### src/rtl/pulse_delay_queue_if.sv
// Bit-bus bundle for pulse_delay_queue: input bit, enable, DELAY/WIDTH register writes and status outputs.
// The master side drives the inputs. The slave side is the queue itself.
interface pulse_delay_queue_if #(
  parameter int QUEUE_DEPTH = 16
);
  logic                           INP_i;
  logic                           ENABLE_i;
  logic [31:0]                    DELAY;
  logic                           DELAY_wstb;
  logic [31:0]                    WIDTH;
  logic                           WIDTH_wstb;
  logic                           OUT_o;
  logic [$clog2(QUEUE_DEPTH):0]   QUEUED_o;
  logic [15:0]                    DROPPED_o;

  modport master (
    output INP_i, ENABLE_i, DELAY, DELAY_wstb, WIDTH, WIDTH_wstb,
    input  OUT_o, QUEUED_o, DROPPED_o
  );

  modport slave (
    input  INP_i, ENABLE_i, DELAY, DELAY_wstb, WIDTH, WIDTH_wstb,
    output OUT_o, QUEUED_o, DROPPED_o
  );
endinterface

### src/rtl/pulse_delay_queue.sv
// Timestamps rising edges of INP_i and replays each one DELAY+3 clocks later as a WIDTH-clock pulse.
// Pending due-times wait in a FIFO, and the pulse comes out when the free-running tick equals the due-time at the head.
module pulse_delay_queue #(
  parameter int QUEUE_DEPTH = 16,
  parameter int TS_W        = 48
) (
  input logic               clk_i,
  input logic               reset_i,
  pulse_delay_queue_if.slave bus
);
  localparam int AW = $clog2(QUEUE_DEPTH);

  logic [TS_W-1:0] r_tick;
  logic [31:0]     r_delay;
  logic [31:0]     r_width;
  logic [31:0]     r_cnt;
  logic            r_inp_d;
  logic            r_en_d;
  logic            r_edge;
  logic [TS_W-1:0] r_due [QUEUE_DEPTH];
  logic [AW-1:0]   r_wr_ptr;
  logic [AW-1:0]   r_rd_ptr;
  logic [AW:0]     r_count;
  logic [15:0]     r_dropped;

  logic            w_flush;
  logic            w_full;
  logic            w_pop;
  logic            w_push_req;
  logic            w_push;
  logic            w_drop;
  logic [TS_W-1:0] w_due;
  logic [31:0]     w_width_eff;

  // NOTE: every always_comb output gets a value on every path, so no latch is inferred.
  always_comb begin
    w_flush     = !bus.ENABLE_i || bus.DELAY_wstb || bus.WIDTH_wstb;
    w_full      = (r_count == (AW+1)'(QUEUE_DEPTH));
    w_pop       = !w_flush && (r_count != '0) && (r_due[r_rd_ptr] == r_tick);
    w_push_req  = !w_flush && r_edge;
    w_push      = w_push_req && (!w_full || w_pop);
    w_drop      = w_push_req && w_full && !w_pop;
    // The edge was seen one clock ago. r_tick already holds that edge's post-increment tick.
    w_due       = r_tick + TS_W'(r_delay) + TS_W'(2);
    w_width_eff = (r_width == '0) ? 32'd1 : r_width;
  end

  // NOTE: storage array is deliberately not reset; the pointers and count define validity.
  always_ff @(posedge clk_i) begin
    if (w_push) r_due[r_wr_ptr] <= w_due;
  end

  // NOTE: sequential state uses non-blocking assignments only.
  always_ff @(posedge clk_i or posedge reset_i) begin
    if (reset_i) begin
      r_tick    <= '0;
      r_delay   <= '0;
      r_width   <= '0;
      r_cnt     <= '0;
      r_inp_d   <= 1'b0;
      r_en_d    <= 1'b0;
      r_edge    <= 1'b0;
      r_wr_ptr  <= '0;
      r_rd_ptr  <= '0;
      r_count   <= '0;
      r_dropped <= '0;
    end else begin
      // The history register keeps tracking INP_i while disabled, so a level that is already high on re-enable does not count as an edge.
      r_inp_d <= bus.INP_i;
      r_en_d  <= bus.ENABLE_i;
      r_edge  <= !w_flush && bus.INP_i && !r_inp_d;
      r_tick  <= bus.ENABLE_i ? r_tick + TS_W'(1) : '0;

      if (bus.DELAY_wstb) r_delay <= bus.DELAY;
      if (bus.WIDTH_wstb) r_width <= bus.WIDTH;

      if (w_flush) begin
        r_wr_ptr <= '0;
        r_rd_ptr <= '0;
        r_count  <= '0;
      end else begin
        if (w_push) r_wr_ptr <= r_wr_ptr + AW'(1);
        if (w_pop)  r_rd_ptr <= r_rd_ptr + AW'(1);
        case ({w_push, w_pop})
          2'b10:   r_count <= r_count + (AW+1)'(1);
          2'b01:   r_count <= r_count - (AW+1)'(1);
          default: r_count <= r_count;
        endcase
      end

      // A pop during a pulse reloads the counter, so the output has no gap.
      if (w_flush)            r_cnt <= '0;
      else if (w_pop)         r_cnt <= w_width_eff;
      else if (r_cnt != '0)   r_cnt <= r_cnt - 32'd1;

      if (bus.ENABLE_i && !r_en_d)              r_dropped <= '0;
      else if (w_drop && r_dropped != 16'hFFFF) r_dropped <= r_dropped + 16'd1;
    end
  end

  assign bus.OUT_o     = (r_cnt != '0);
  assign bus.QUEUED_o  = r_count;
  assign bus.DROPPED_o = r_dropped;
endmodule

### src/flat_wrapper.sv
// flat-port wrapper written by rule: the top's interface ports become plain ports
module pulse_delay_queue_flat 
#(
  parameter int QUEUE_DEPTH = 16,
  parameter int TS_W        = 48
)
  (clk_i, reset_i, bus_INP_i, bus_ENABLE_i, bus_DELAY, bus_DELAY_wstb, bus_WIDTH, bus_WIDTH_wstb, bus_OUT_o, bus_QUEUED_o, bus_DROPPED_o);
  pulse_delay_queue_if #(.QUEUE_DEPTH(QUEUE_DEPTH)) bus_i ();
  input logic clk_i;
  input logic reset_i;
  input wire logic [$bits(bus_i.INP_i)-1:0] bus_INP_i;
  input wire logic [$bits(bus_i.ENABLE_i)-1:0] bus_ENABLE_i;
  input wire logic [$bits(bus_i.DELAY)-1:0] bus_DELAY;
  input wire logic [$bits(bus_i.DELAY_wstb)-1:0] bus_DELAY_wstb;
  input wire logic [$bits(bus_i.WIDTH)-1:0] bus_WIDTH;
  input wire logic [$bits(bus_i.WIDTH_wstb)-1:0] bus_WIDTH_wstb;
  output wire logic [$bits(bus_i.OUT_o)-1:0] bus_OUT_o;
  output wire logic [$bits(bus_i.QUEUED_o)-1:0] bus_QUEUED_o;
  output wire logic [$bits(bus_i.DROPPED_o)-1:0] bus_DROPPED_o;
  assign bus_i.INP_i = bus_INP_i;
  assign bus_i.ENABLE_i = bus_ENABLE_i;
  assign bus_i.DELAY = bus_DELAY;
  assign bus_i.DELAY_wstb = bus_DELAY_wstb;
  assign bus_i.WIDTH = bus_WIDTH;
  assign bus_i.WIDTH_wstb = bus_WIDTH_wstb;
  assign bus_OUT_o = bus_i.OUT_o;
  assign bus_QUEUED_o = bus_i.QUEUED_o;
  assign bus_DROPPED_o = bus_i.DROPPED_o;
  pulse_delay_queue #(.QUEUE_DEPTH(QUEUE_DEPTH), .TS_W(TS_W)) u_core (.clk_i(clk_i), .reset_i(reset_i), .bus(bus_i));
endmodule
### config.mk
export PLATFORM = ihp-sg13g2
export DESIGN_NAME = pulse_delay_queue_flat
export DESIGN_NICKNAME = d
export VERILOG_FILES = /design/src/rtl/pulse_delay_queue_if.sv /design/src/rtl/pulse_delay_queue.sv /design/src/flat_wrapper.sv
export SDC_FILE = /design/constraint.sdc
export NUM_CORES = 1
export LEC_CHECK = 0
export BUFFER_PORTS_ARGS = -buffer_cell sg13g2_buf_2
export CORE_UTILIZATION = 25
export CTS_CLUSTER_SIZE = 5
export DETAILED_ROUTE_END_ITERATION = 7
export HOLD_SLACK_MARGIN = 0.05
export PLACE_DENSITY = 0.5
export RECOVER_POWER = 25
export SLEW_MARGIN = 0
export SYNTH_ARGS = -nofsm -noshare
export SYNTH_HDL_FRONTEND = slang
export SYNTH_SLANG_ARGS = --single-unit
### constraint.sdc
create_clock -name clk_i -period 8.4 [get_ports clk_i]
set_input_delay 0.84 -clock clk_i [delete_from_list [all_inputs] [get_ports clk_i]]
set_output_delay 0.84 -clock clk_i [all_outputs]
set_load 0.02 [all_outputs]
==> key figures, run 1 <==
Routing
  – WL final: between 200000 and 250000 µm
  – Vias/cell: 6.24
  – DR iter-0 viols: 1935
  – Wire length on Metal4: just over 5000 µm
  – DRC: 0
  – WL/cell: ~35 µm
  – Metal3 wire len: ~100000 µm
  – Drt first pass iters: 5
  – Antenna Nets Post-Route: 0
  – Via count: 37718
  – Metal2 Wirelength: 105000 µm

Timing
  – Fmax: 179 MHz
  – Setup Viol. Count Final: 0
  – Min Hold Slack: 0.242 ns
  – Max Clock Skew: 0.0165 ns
  – Relative slew margins: between 60 and 70%
  – Actual slew at the worst max-slew pin: 0.896 ns
  – Final period demand of the worst path: roughly 5.6 ns
  – Fin Setup TNS: 0 ns
  – Post-route clock period utilization: 66.4%
  – RSZ-0062 raised after global routing: false
  – Max-fanout violation count: 1
  – Final Hold Fails: 0
  – Slew Limit Fails: 0

Logic synthesis
  – Compound-Gate Fraction of Synth Area: 12.1%
  – Cell accounting for the most synthesized area: dfrbpq_1
  – Post-synthesis mux area share: 9.54%
  – Xor/xnor share of the synthesized area: between 3 and 4%
  – Simple-gate share of the synthesized area: 14.7%
  – Syn Inst Count: 4953
  – Netlist cell types: 39
  – Register area share after synthesis: roughly half
  – Area contributors post-synth: dfrbpq_1 (51%), o21ai_1 (8.6%), nand2_1 (7.0%)
  – Most common cell in the netlist: dfrbpq_1
  – Synth cell count leaders: dfrbpq_1 (944), nand2_1 (863), o21ai_1 (856)
  – Synthesized area: 0.0901 mm²
  – Main flop type after synthesis: dfrbpq_1
  – Avg Cell Area, Syn: between 15 and 20 µm²
  – Share of the synthesized area in the top cell type: between 50 and 60%
  – Largest family of logic cells by synthesized area: simple AND/OR/NAND/NOR gates
  – Seq cells post-synth: 944
  – Yosys warnings: 1

Placement
  – Dpl hpwl: 165000 µm
  – Routability Congestion: 0.469
  – I/O Buffers: between 90 and 100

Power and ir drop
  – Power Dens Cells: 128 mW/mm²
  – Leak: ~16 µW
  – Peak VDD IR: 9.15 mV

Worst setup path
  – Setup CP Type: reg -> reg
  – Max FO, Critical Path: 8
  – CP required: just under 9 ns
  – WP data arrival: 5.87 ns
  – Critical path's most frequent cell: buf_1
  – Setup crit start kind: flip-flop
  – Critical Path Max Stage Delay: approximately 0.44 ns
  – Slowest stage cell, crit path: nor4_1
  – CP Capture Type: flip-flop
  – CP Buf/Inv Count: 10
  – Crit path cell chain: buf_1 > buf_1 > buf_1 > buf_1 > buf_1 > mux4_1 > mux2_1 > nand2_1 > o21ai_1 > a21o_1 > nor4_1 > nand3_1 > nor4_2 > or2_1 > buf_1 > buf_1 > nand3_1 > buf_1 > buf_1 > buf_1 > o21ai_1
  – Cell family with most CP delay: buffers and inverters

Cells and area
  – Synth-to-Final Area Change: 15.8%
  – ANT cells: 0
  – Share of layout cells above drive strength 1: 5.31%
  – Nets@finish: between 6000 and 7000
  – Fillcell total: 23591

GRT
  – Antenna violations before repair: 1
  – Global route total overflow: 0
  – Largest net degree at the start of global routing: 17
  – Number of global-route vias before repair: 38506
  – Global-route wire length before repair: 305000 µm
  – GRT Total Usage: 6.59%

Floorplanning
  – Core region area: approximately 0.36 mm²
  – Die area: 0.404 mm²
  – Starting Density: 25.1%
  – Tapcells inserted: 0
  – Die Width: 635 µm
  – Die height: 635 µm
  – I/O Pins: 92
  – Row count: 158

CTS
  – CTS Sinks: 944
  – Clock edge transition at the registers on the reported setup and hold paths: approximately 0.02 ns
  – CTS tree: built
  – Hold-fix buffer count after cts: 0
  – CTS-repair resized insts: 0
  – Buffer levels on the longest clock path: 4
  – Root Driver: buf_16
  – Inserted Clock Buffers: 238
  – Htree depth: 5
  – Worst skew pair latency: 0.43 ns
  – Setup bufs post-CTS: 0

Worst hold path
  – Hold Path Class: reg -> reg

Run status
  – Failing checks: fanout limit
  – Outcome: finished, violations left

Flow run
  – Maxcap violations: 0
[per-layer routing]
metal / share of wire [%] / up-vias / GRT usage [%]
Metal1: - / 19244 / -
Metal2: 50 / 17815 / 14.8
Metal3: 48 / 643 / 11.5
Metal4: 2.4 / 16 / 0.208
Metal5: 0.066 / - / 0
[worst paths after layout]
check	from	end	slack [ns]	depth (start not counted)
min in group asynchronous	reset_i	u_core.bus.DROPPED_o[2]	0.74	2
hold / removal	u_core.r_inp_d	u_core.r_edge	0.24	1
hold reg to reg	u_core.r_inp_d	u_core.r_edge	0.24	1
max in group asynchronous	reset_i	u_core.r_wr_ptr[3]	6.08	8
setup reg to reg	u_core.r_rd_ptr[0]	u_core.r_due[13][9]	2.82	21
setup / recovery	u_core.r_rd_ptr[0]	u_core.r_due[13][9]	2.82	21
[sequential cells by signal, indices dropped and copies added (netlist names)]
| register | count |
|---|---|
| u_core.bus.DROPPED_o | 16 |
| u_core.r_tick | 48 |
| u_core.r_width | 32 |
| u_core.r_delay | 32 |
| u_core.r_cnt | 32 |
| u_core.r_due | 768 |
| u_core.r_rd_ptr | 4 |
| u_core.r_inp_d | 1 |
| u_core.bus.QUEUED_o | 5 |
| u_core.r_wr_ptr | 4 |
| u_core.r_edge | 1 |
| u_core.r_en_d | 1 |
[power by group]
group	internal, µW	switching (µW)	total (µW)
Sequential	6240	63.3	6300
Combinational	461	717	1180
Clock	4160	1730	5910
Total	10900	2510	13400
[cells in the final DEF (no fill, tap or decap)]
| cell | n |
|---|---|
| nor2_1 | 297 |
| o21ai_1 | 856 |
| nor4_1 | 34 |
| mux2_1 | 184 |
| a221oi_1 | 38 |
| inv_2 | 1 |
| inv_1 | 66 |
| nand2b_2 | 1 |
| nor3_2 | 1 |
| nor2b_1 | 26 |
| a21oi_1 | 200 |
| dfrbpq_1 | 944 |
| and3_1 | 11 |
| nor3_1 | 60 |
| or2_1 | 23 |
| or3_1 | 17 |
| inv_8 | 1 |
| and4_1 | 16 |
| buf_16 | 241 |
| nand2_1 | 863 |
| nand3b_1 | 20 |
| tiehi | 768 |
| or4_1 | 5 |
| a21oi_2 | 1 |
| nor4_2 | 4 |
| buf_1 | 585 |
| and2_1 | 68 |
| nand4_1 | 51 |
| nand2b_1 | 50 |
| nand3_1 | 85 |
| a21o_1 | 23 |
| buf_2 | 69 |
| a22oi_1 | 46 |
| xnor2_1 | 170 |
| nor2_2 | 2 |
| mux4_1 | 138 |
| xor2_1 | 78 |
[final cells by class]
class / count / area (µm²) / share of cell area, %
sequential: 944 / 46200 / 44.3
clock buffer: 241 / 10900 / 10.5
timing repair buffer: 654 / 4870 / 4.67
tie: 768 / 5570 / 5.34
multi-input combinational: 3368 / 36400 / 34.8
clock inverter: 1 / 5.44 / 0.00522
inverter: 67 / 379 / 0.363
[kinds of logic after synthesis]
| family | after synthesis |
|---|---|
| AOI/OAI and AO/OA | 1164 |
| xor gates and xnor gates | 248 |
| buffers and inverters | 640 |
| DFF | 944 |
| muxes | 322 |
| other | 1 |
| and+or+nand+nor | 1634 |
[stage by stage]
stage               power, µW  util (%)  worst slack, ns  cell area [µm²]  std cells
CTS                     13400      29.1             2.79           104000       6043
floorplan                7380         -             4.36            95700       5720
global placement         7490      26.1             2.84            93500       5801
detailed placement       7510      26.1             2.80            93500       5801
global route            13700      29.1             2.30           104000       6043
finish                  13400      29.1             2.82           104000       6043
No activity file was read; power rests on OpenSTA's default activity.
==> inputs of run 2 (changes only) <==
--- a/config.mk
+++ b/config.mk
@@ -10,7 +10,7 @@
 export CTS_CLUSTER_SIZE = 5
 export DETAILED_ROUTE_END_ITERATION = 7
 export HOLD_SLACK_MARGIN = 0.05
-export PLACE_DENSITY = 0.5
+export PLACE_DENSITY = 0.51
 export RECOVER_POWER = 25
 export SLEW_MARGIN = 0
 export SYNTH_ARGS = -nofsm -noshare
==> constraint.sdc (replaced) <==
create_clock -name clk_i -period 4.5 [get_ports clk_i]
set_input_delay 0.45 -clock clk_i [delete_from_list [all_inputs] [get_ports clk_i]]
set_output_delay 0.45 -clock clk_i [all_outputs]
set_load 0.02 [all_outputs]
==> run 2 against run 1 <==
Compared with the run above:
- register-to-register slack got worse by 2.5 ns
- via count increased by 0.66%
- final area increased by 1.6%
- die area unchanged
- sequential cell count unchanged
- cell count increased by 2.0%
- highest routed layer unchanged
- routed wire length decreased by 0.12%
- setup slack got worse by 2.5 ns
- clock skew increased by 0.026 ns
- global-route usage about the same
- critical endpoint is now u_core.r_due[8][47]
- sequential share of layout area decreased by 0.68 points
- the flow still finishes with violations (fanout limit)
- hold slack got worse by 0.054 ns
==> key figures, run 2 (same netlist as run 1, synthesis figures left out) <==
Flow run
  – Maxcap violations: 0

Timing
  – Final period demand of the worst path: 4.13 ns
  – Actual slew at the worst max-slew pin: around 0.76 ns
  – Min Hold Slack: 0.188 ns
  – Final Hold Fails: 0
  – Setup Viol. Count Final: 0
  – Fin Setup TNS: 0 ns
  – Slew Limit Fails: 0
  – Fmax: roughly 240 MHz
  – Relative slew margins: 69.7%
  – Post-route clock period utilization: 91.8%
  – RSZ-0062 raised after global routing: false
  – Max Clock Skew: 0.0423 ns
  – Max-fanout violation count: 1

Floorplanning
  – Die Width: 635 µm
  – Tapcells inserted: 0
  – Die height: 635 µm
  – I/O Pins: roughly 90
  – Core region area: between 0.3 and 0.4 mm²
  – Die area: about 0.40 mm²
  – Starting Density: 25.1%
  – Row count: 158

Placement
  – Cells after DPL: around 5900
  – Dpl hpwl: 163000 µm
  – I/O Buffers: 91
  – Placed Area: 0.0945 mm²
  – Routability Congestion: 0.479

Power and ir drop
  – Power Dens Cells: approximately 240 mW/mm²
  – Leak: 16.4 µW
  – Peak VDD IR: 7.09 mV

Cells and area
  – Final Non-Filler Cells: 6165
  – Share of layout cells above drive strength 1: roughly 7%
  – Largest register by flop count: u_core.r_due
  – Cell area after layout: 0.106 mm²
  – Synth-to-Final Area Change: 17.6%
  – Most common cell after layout, fill and taps aside: dfrbpq_1
  – ANT cells: 0
  – Nets@finish: 6233
  – Largest register FFs: 768
  – Largest regs: u_core.r_due (768), u_core.r_tick (48)
  – Most frequent cells in the layout: dfrbpq_1 (944), nand2_1 (863), o21ai_1 (856)

Routing
  – Antenna Nets Post-Route: 0
  – DRC: 0
  – Metal3 wire len: 101000 µm
  – WL final: 211000 µm
  – WL/cell: 34.1 µm
  – Via count: 37968
  – Wire length on Metal4: 4730 µm
  – Metal2 Wirelength: 105000 µm
  – DR iter-0 viols: 1901
  – Vias/cell: 6.16
  – Drt first pass iters: 5

CTS
  – Root Driver: buf_16
  – Inserted Clock Buffers: 238
  – CTS tree: built
  – Clock edge transition at the registers on the reported setup and hold paths: 0.02 ns
  – Htree depth: 5
  – Worst skew pair latency: 0.45 ns
  – CTS Sinks: 944
  – Buffer levels on the longest clock path: 4

Worst setup path
  – Critical Path Max Stage Delay: slightly below 0.4 ns
  – CP required: 4.78 ns
  – Slowest stage cell, crit path: dfrbpq_1
  – Critical path's most frequent cell: buf_1
  – Setup CP Type: reg -> reg
  – WP data arrival: 4.41 ns
  – Setup crit start kind: flip-flop
  – Reg2reg start: u_core.r_rd_ptr[0]
  – Max FO, Critical Path: 8
  – Worst Setup SP: u_core.r_rd_ptr[0]
  – CP Capture Type: flip-flop
  – Crit path cell chain: buf_1 > buf_1 > buf_1 > mux4_1 > mux2_1 > a22oi_1 > xnor2_1 > nor3_1 > nand4_1 > nor4_2 > or2_1 > buf_1 > nand4_1 > buf_4 > buf_2 > buf_1 > o21ai_1

GRT
  – GRT Total Usage: 6.55%
  – Largest net degree at the start of global routing: 17
  – Antenna violations before repair: 1
  – Global route total overflow: 0
  – Number of global-route vias before repair: around 38000
  – Global-route wire length before repair: 304000 µm

Worst hold path
  – Hold Startpoint: bus_DELAY[5]
  – Hold Path Class: in -> reg

Run status
  – Outcome: finished, violations left
  – Failing checks: fanout limit
-- run 2: worst paths after layout --
path	endpoint	slack, ns	depth (start not counted)
setup / recovery	u_core.r_due[8][47]	0.37	17
hold / removal	u_core.r_delay[5]	0.19	3
setup reg to reg	u_core.r_due[8][47]	0.37	17
hold reg to reg	u_core.r_edge	0.24	1
max in group asynchronous	u_core.r_tick[40]	3.01	6
min in group asynchronous	u_core.r_delay[9]	0.42	2
-- run 2: final cells by class --
class	count	area, µm²
fillers	23464	252000
flip-flops and latches	944	46200
multi-input cells	3368	36400
clock buffers	241	10900
repair buffers	776	6490
tie cells	768	5570
inverters	67	379
clock inverters	1	5.44
-- run 2: what timing repair did --
item	in CTS	in global routing
gates resized for setup	0	4
hold buffers	1	35
setup endpoints to repair	0	42
setup buffers	0	2
hold endpoints to repair	1	35
-- run 2: layer usage --
layer	vias to the layer above	part of all wire, %	global-route usage (%)
Metal1	19477	-	-
Metal2	17891	50	14.7
Metal3	585	48	11.6
Metal4	15	2.2	0.0860
Metal5	-	0.10	0.0125
-- run 2: critical path, delay by kind of cell (launching register included) --
family | cells | cell delay, ns
multiplexers | 2 | 0.43
XOR/XNOR | 1 | 0.28
flip-flops | 1 | 0.39
buffers and inverters | 7 | 1.49
AO/OA/AOI/OAI | 2 | 0.36
AND/OR/NAND/NOR | 5 | 1.01
-- run 2: stage by stage --
stage               utilization [%]  worst slack [ns]  power (µW)
floorplan                         -             0.852       13800
global placement               26.4             0.247       13900
detailed placement             26.4             0.304       14000
CTS                            29.4             0.261       25000
global route                   29.6           0.00695       25600
finish                         29.6             0.367       24900
-- run 2: report_power, final --
part	total [µW]	switching, µW	internal [µW]
sequential	11800	119	11600
clock	11000	3210	7770
combinational	2170	1290	877
==> inputs of run 3 (changes only) <==
--- a/config.mk
+++ b/config.mk
@@ -5,10 +5,10 @@
 export SDC_FILE = /design/constraint.sdc
 export NUM_CORES = 1
 export LEC_CHECK = 0
-export BUFFER_PORTS_ARGS = -buffer_cell sg13g2_buf_2
 export CORE_UTILIZATION = 25
 export CTS_CLUSTER_SIZE = 5
 export DETAILED_ROUTE_END_ITERATION = 7
+export DONT_BUFFER_PORTS = 1
 export HOLD_SLACK_MARGIN = 0.05
 export PLACE_DENSITY = 0.51
 export RECOVER_POWER = 25
==> run 3 against run 2 <==
Compared with the run above:
- the run still ends with fanout limit unresolved
- register-to-register slack worse by 0.04 ns
- hold slack got worse by 0.073 ns
- combinational power decreased by 2%
- die area did not move
- setup slack worse by 0.039 ns
- routed wire length up 0.25%
- clock power about the same
- global-route usage is essentially flat
- sequential cell count unchanged
- cell count decreased by 1.3%
- clock skew fell by 0.024 ns
- via count shrank 0.27%
- largest cell class unchanged
- largest power group unchanged
==> key figures, run 3 (same netlist as run 1, synthesis figures left out) <==
Power and ir drop
  – Seq pwr share: 47.2%
  – Overall Power: 24900 µW
  – Switching part of the total: a little under a fifth
  – Combinational Power Share: 8.6%
  – Sw Pwr: 4640 µW
  – Internal: 20200 µW
  – Peak VDD IR: 16.6 mV
  – Power share of the clock group: 44.2%
  – Power Dens Cells: 236 mW/mm²
  – Leak: 16.4 µW

Cells and area
  – Most common cell after layout, fill and taps aside: dfrbpq_1
  – Most frequent cells in the layout: dfrbpq_1 (944), nand2_1 (863), o21ai_1 (856)
  – Register area: 0.0462 mm²
  – Largest register FFs: 768
  – Final Non-Filler Cells: 6085
  – Synth-to-Final Area Change: 17.0%
  – Nets@finish: around 6100
  – Cell area after layout: 0.105 mm²
  – Largest regs: u_core.r_due (768), u_core.r_tick (48)
  – Largest register by flop count: u_core.r_due
  – Share of layout cells above drive strength 1: between 6 and 7%
  – Area of the multi-input gates: 0.0364 mm²
  – Fillcell total: 23421

CTS
  – CTS tree: built
  – Root Driver: buf_16
  – CTS Sinks: roughly 940
  – Inserted Clock Buffers: 238
  – Clock edge transition at the registers on the reported setup and hold paths: 0.02 ns
  – Worst skew pair latency: 0.43 ns
  – Buffer levels on the longest clock path: 4
  – Htree depth: 5
  – CTS-repair resized insts: 0

Timing
  – Final Hold Fails: 0
  – Max Clock Skew: between 0.015 and 0.02 ns
  – Relative slew margins: 67.2%
  – Fmax: between 200 and 250 MHz
  – Max-fanout violation count: 1
  – Actual slew at the worst max-slew pin: 0.823 ns
  – RSZ-0062 raised after global routing: false
  – Setup Viol. Count Final: 0
  – Min setup slack post-route: around 0.33 ns
  – Fin Setup TNS: 0 ns
  – Post-route clock period utilization: 92.7%
  – Slew Limit Fails: 0
  – Final period demand of the worst path: between 4 and 5 ns

Floorplanning
  – Die Width: 635 µm
  – Core region area: between 0.3 and 0.4 mm²
  – Die height: 635 µm
  – I/O Pins: between 90 and 100
  – Row count: 158
  – Tapcells inserted: 0
  – Die area: between 0.4 and 0.5 mm²
  – Starting Density: around 25%

GRT
  – Number of global-route vias before repair: 38411
  – Largest net degree at the start of global routing: 42
  – Global route total overflow: 0
  – Global-route wire length before repair: 305000 µm
  – GRT Total Usage: 6.59%
  – Antenna violations before repair: 3

Placement
  – I/O Buffers: 0
  – Routability Congestion: 0.466
  – Dpl ws: around 0.21 ns
  – Cells after DPL: 5804
  – Placed Area: 0.0939 mm²
  – Dpl hpwl: 163000 µm

Routing
  – Vias/cell: 6.22
  – WL final: 211000 µm
  – Drt first pass iters: 5
  – DR iter-0 viols: 1916
  – Via count: 37867
  – Antenna Nets Post-Route: 0
  – WL/cell: 34.7 µm
  – DRC: 0

Worst setup path
  – CP Capture Type: flip-flop
  – CP required: 4.79 ns
  – Setup crit start kind: flip-flop
  – Setup CP Type: reg -> reg
  – WP data arrival: approximately 4.5 ns
  – Max FO, Critical Path: 8

Flow run
  – Maxcap violations: 0

Worst hold path
  – Hold Path Class: in -> reg

Run status
  – Failing checks: fanout limit
  – Outcome: finished, violations left
-- run 3: critical path: stages (launching register included) --
cell and delay, ns:
dfrbpq_1 0.31, buf_2 0.23, buf_1 0.26, nor2b_1 0.62
a221oi_1 0.27, a221oi_1 0.33, xnor2_1 0.25, nor3_1 0.15
nand4_1 0.16, nor4_2 0.16, or2_1 0.22, buf_1 0.15
nand4_1 0.21, buf_1 0.30, buf_1 0.24, nand2_1 0.08
o21ai_1 0.05
-- run 3: metal layers --
layer | vias to the layer above | track usage [%] | wire (µm)
Metal1 | 19318 | - | -
Metal3 | 638 | 11.7 | 103000
Metal5 | - | 0 | 49
Metal2 | 17900 | 14.8 | 103000
Metal4 | 11 | 0.0647 | 5020
-- run 3: power groups by stage --
| stage | logic [µW] | clock network, µW | registers (µW) |
|---|---|---|---|
| floorplan | 1980 | 0 | 11800 |
| global placement | 2060 | 0 | 11800 |
| detailed placement | 2080 | 0 | 11800 |
| CTS | 2120 | 11100 | 11800 |
| global route | 2360 | 11400 | 11800 |
| finish | 2130 | 11000 | 11800 |
-- run 3: stage by stage --
stage               utilization, %  hold slack (ns)
floorplan                        -            0.222
global placement              26.2            0.254
detailed placement            26.2            0.253
CTS                           29.4           0.0501
global route                  29.4           0.0525
finish                        29.4            0.115
-- run 3: area by class of cell --
| class | count | share of cell area (%) |
|---|---|---|
| antenna | 4 | 0.0207 |
| inverter | 67 | 0.360 |
| timing repair buffer | 692 | 5.56 |
| tie | 768 | 5.29 |
| clock inverter | 1 | 0.00516 |
| clock buffer | 241 | 10.4 |
| multi-input combinational | 3368 | 34.5 |
| sequential | 944 | 43.9 |
-- run 3: timing repair --
action	in CTS	in global routing
hold endpoints to repair	35	1
setup endpoints to repair	0	24
setup buffers	0	1
hold buffers	33	1
-- run 3: path summary, 6_finish.rpt --
kind	cells past startpoint	end	from	slack (ns)
worst min register to register	1	u_core.r_edge	u_core.r_inp_d	0.25
worst min-delay path	1	u_core.r_delay[26]	bus_DELAY_wstb	0.11
min in group asynchronous	2	u_core.r_delay[13]	reset_i	0.35
worst max-delay path	16	u_core.r_due[2][33]	u_core.r_rd_ptr[1]	0.33
max in group asynchronous	5	u_core.r_tick[29]	reset_i	3.09
worst max register to register	16	u_core.r_due[2][33]	u_core.r_rd_ptr[1]	0.33
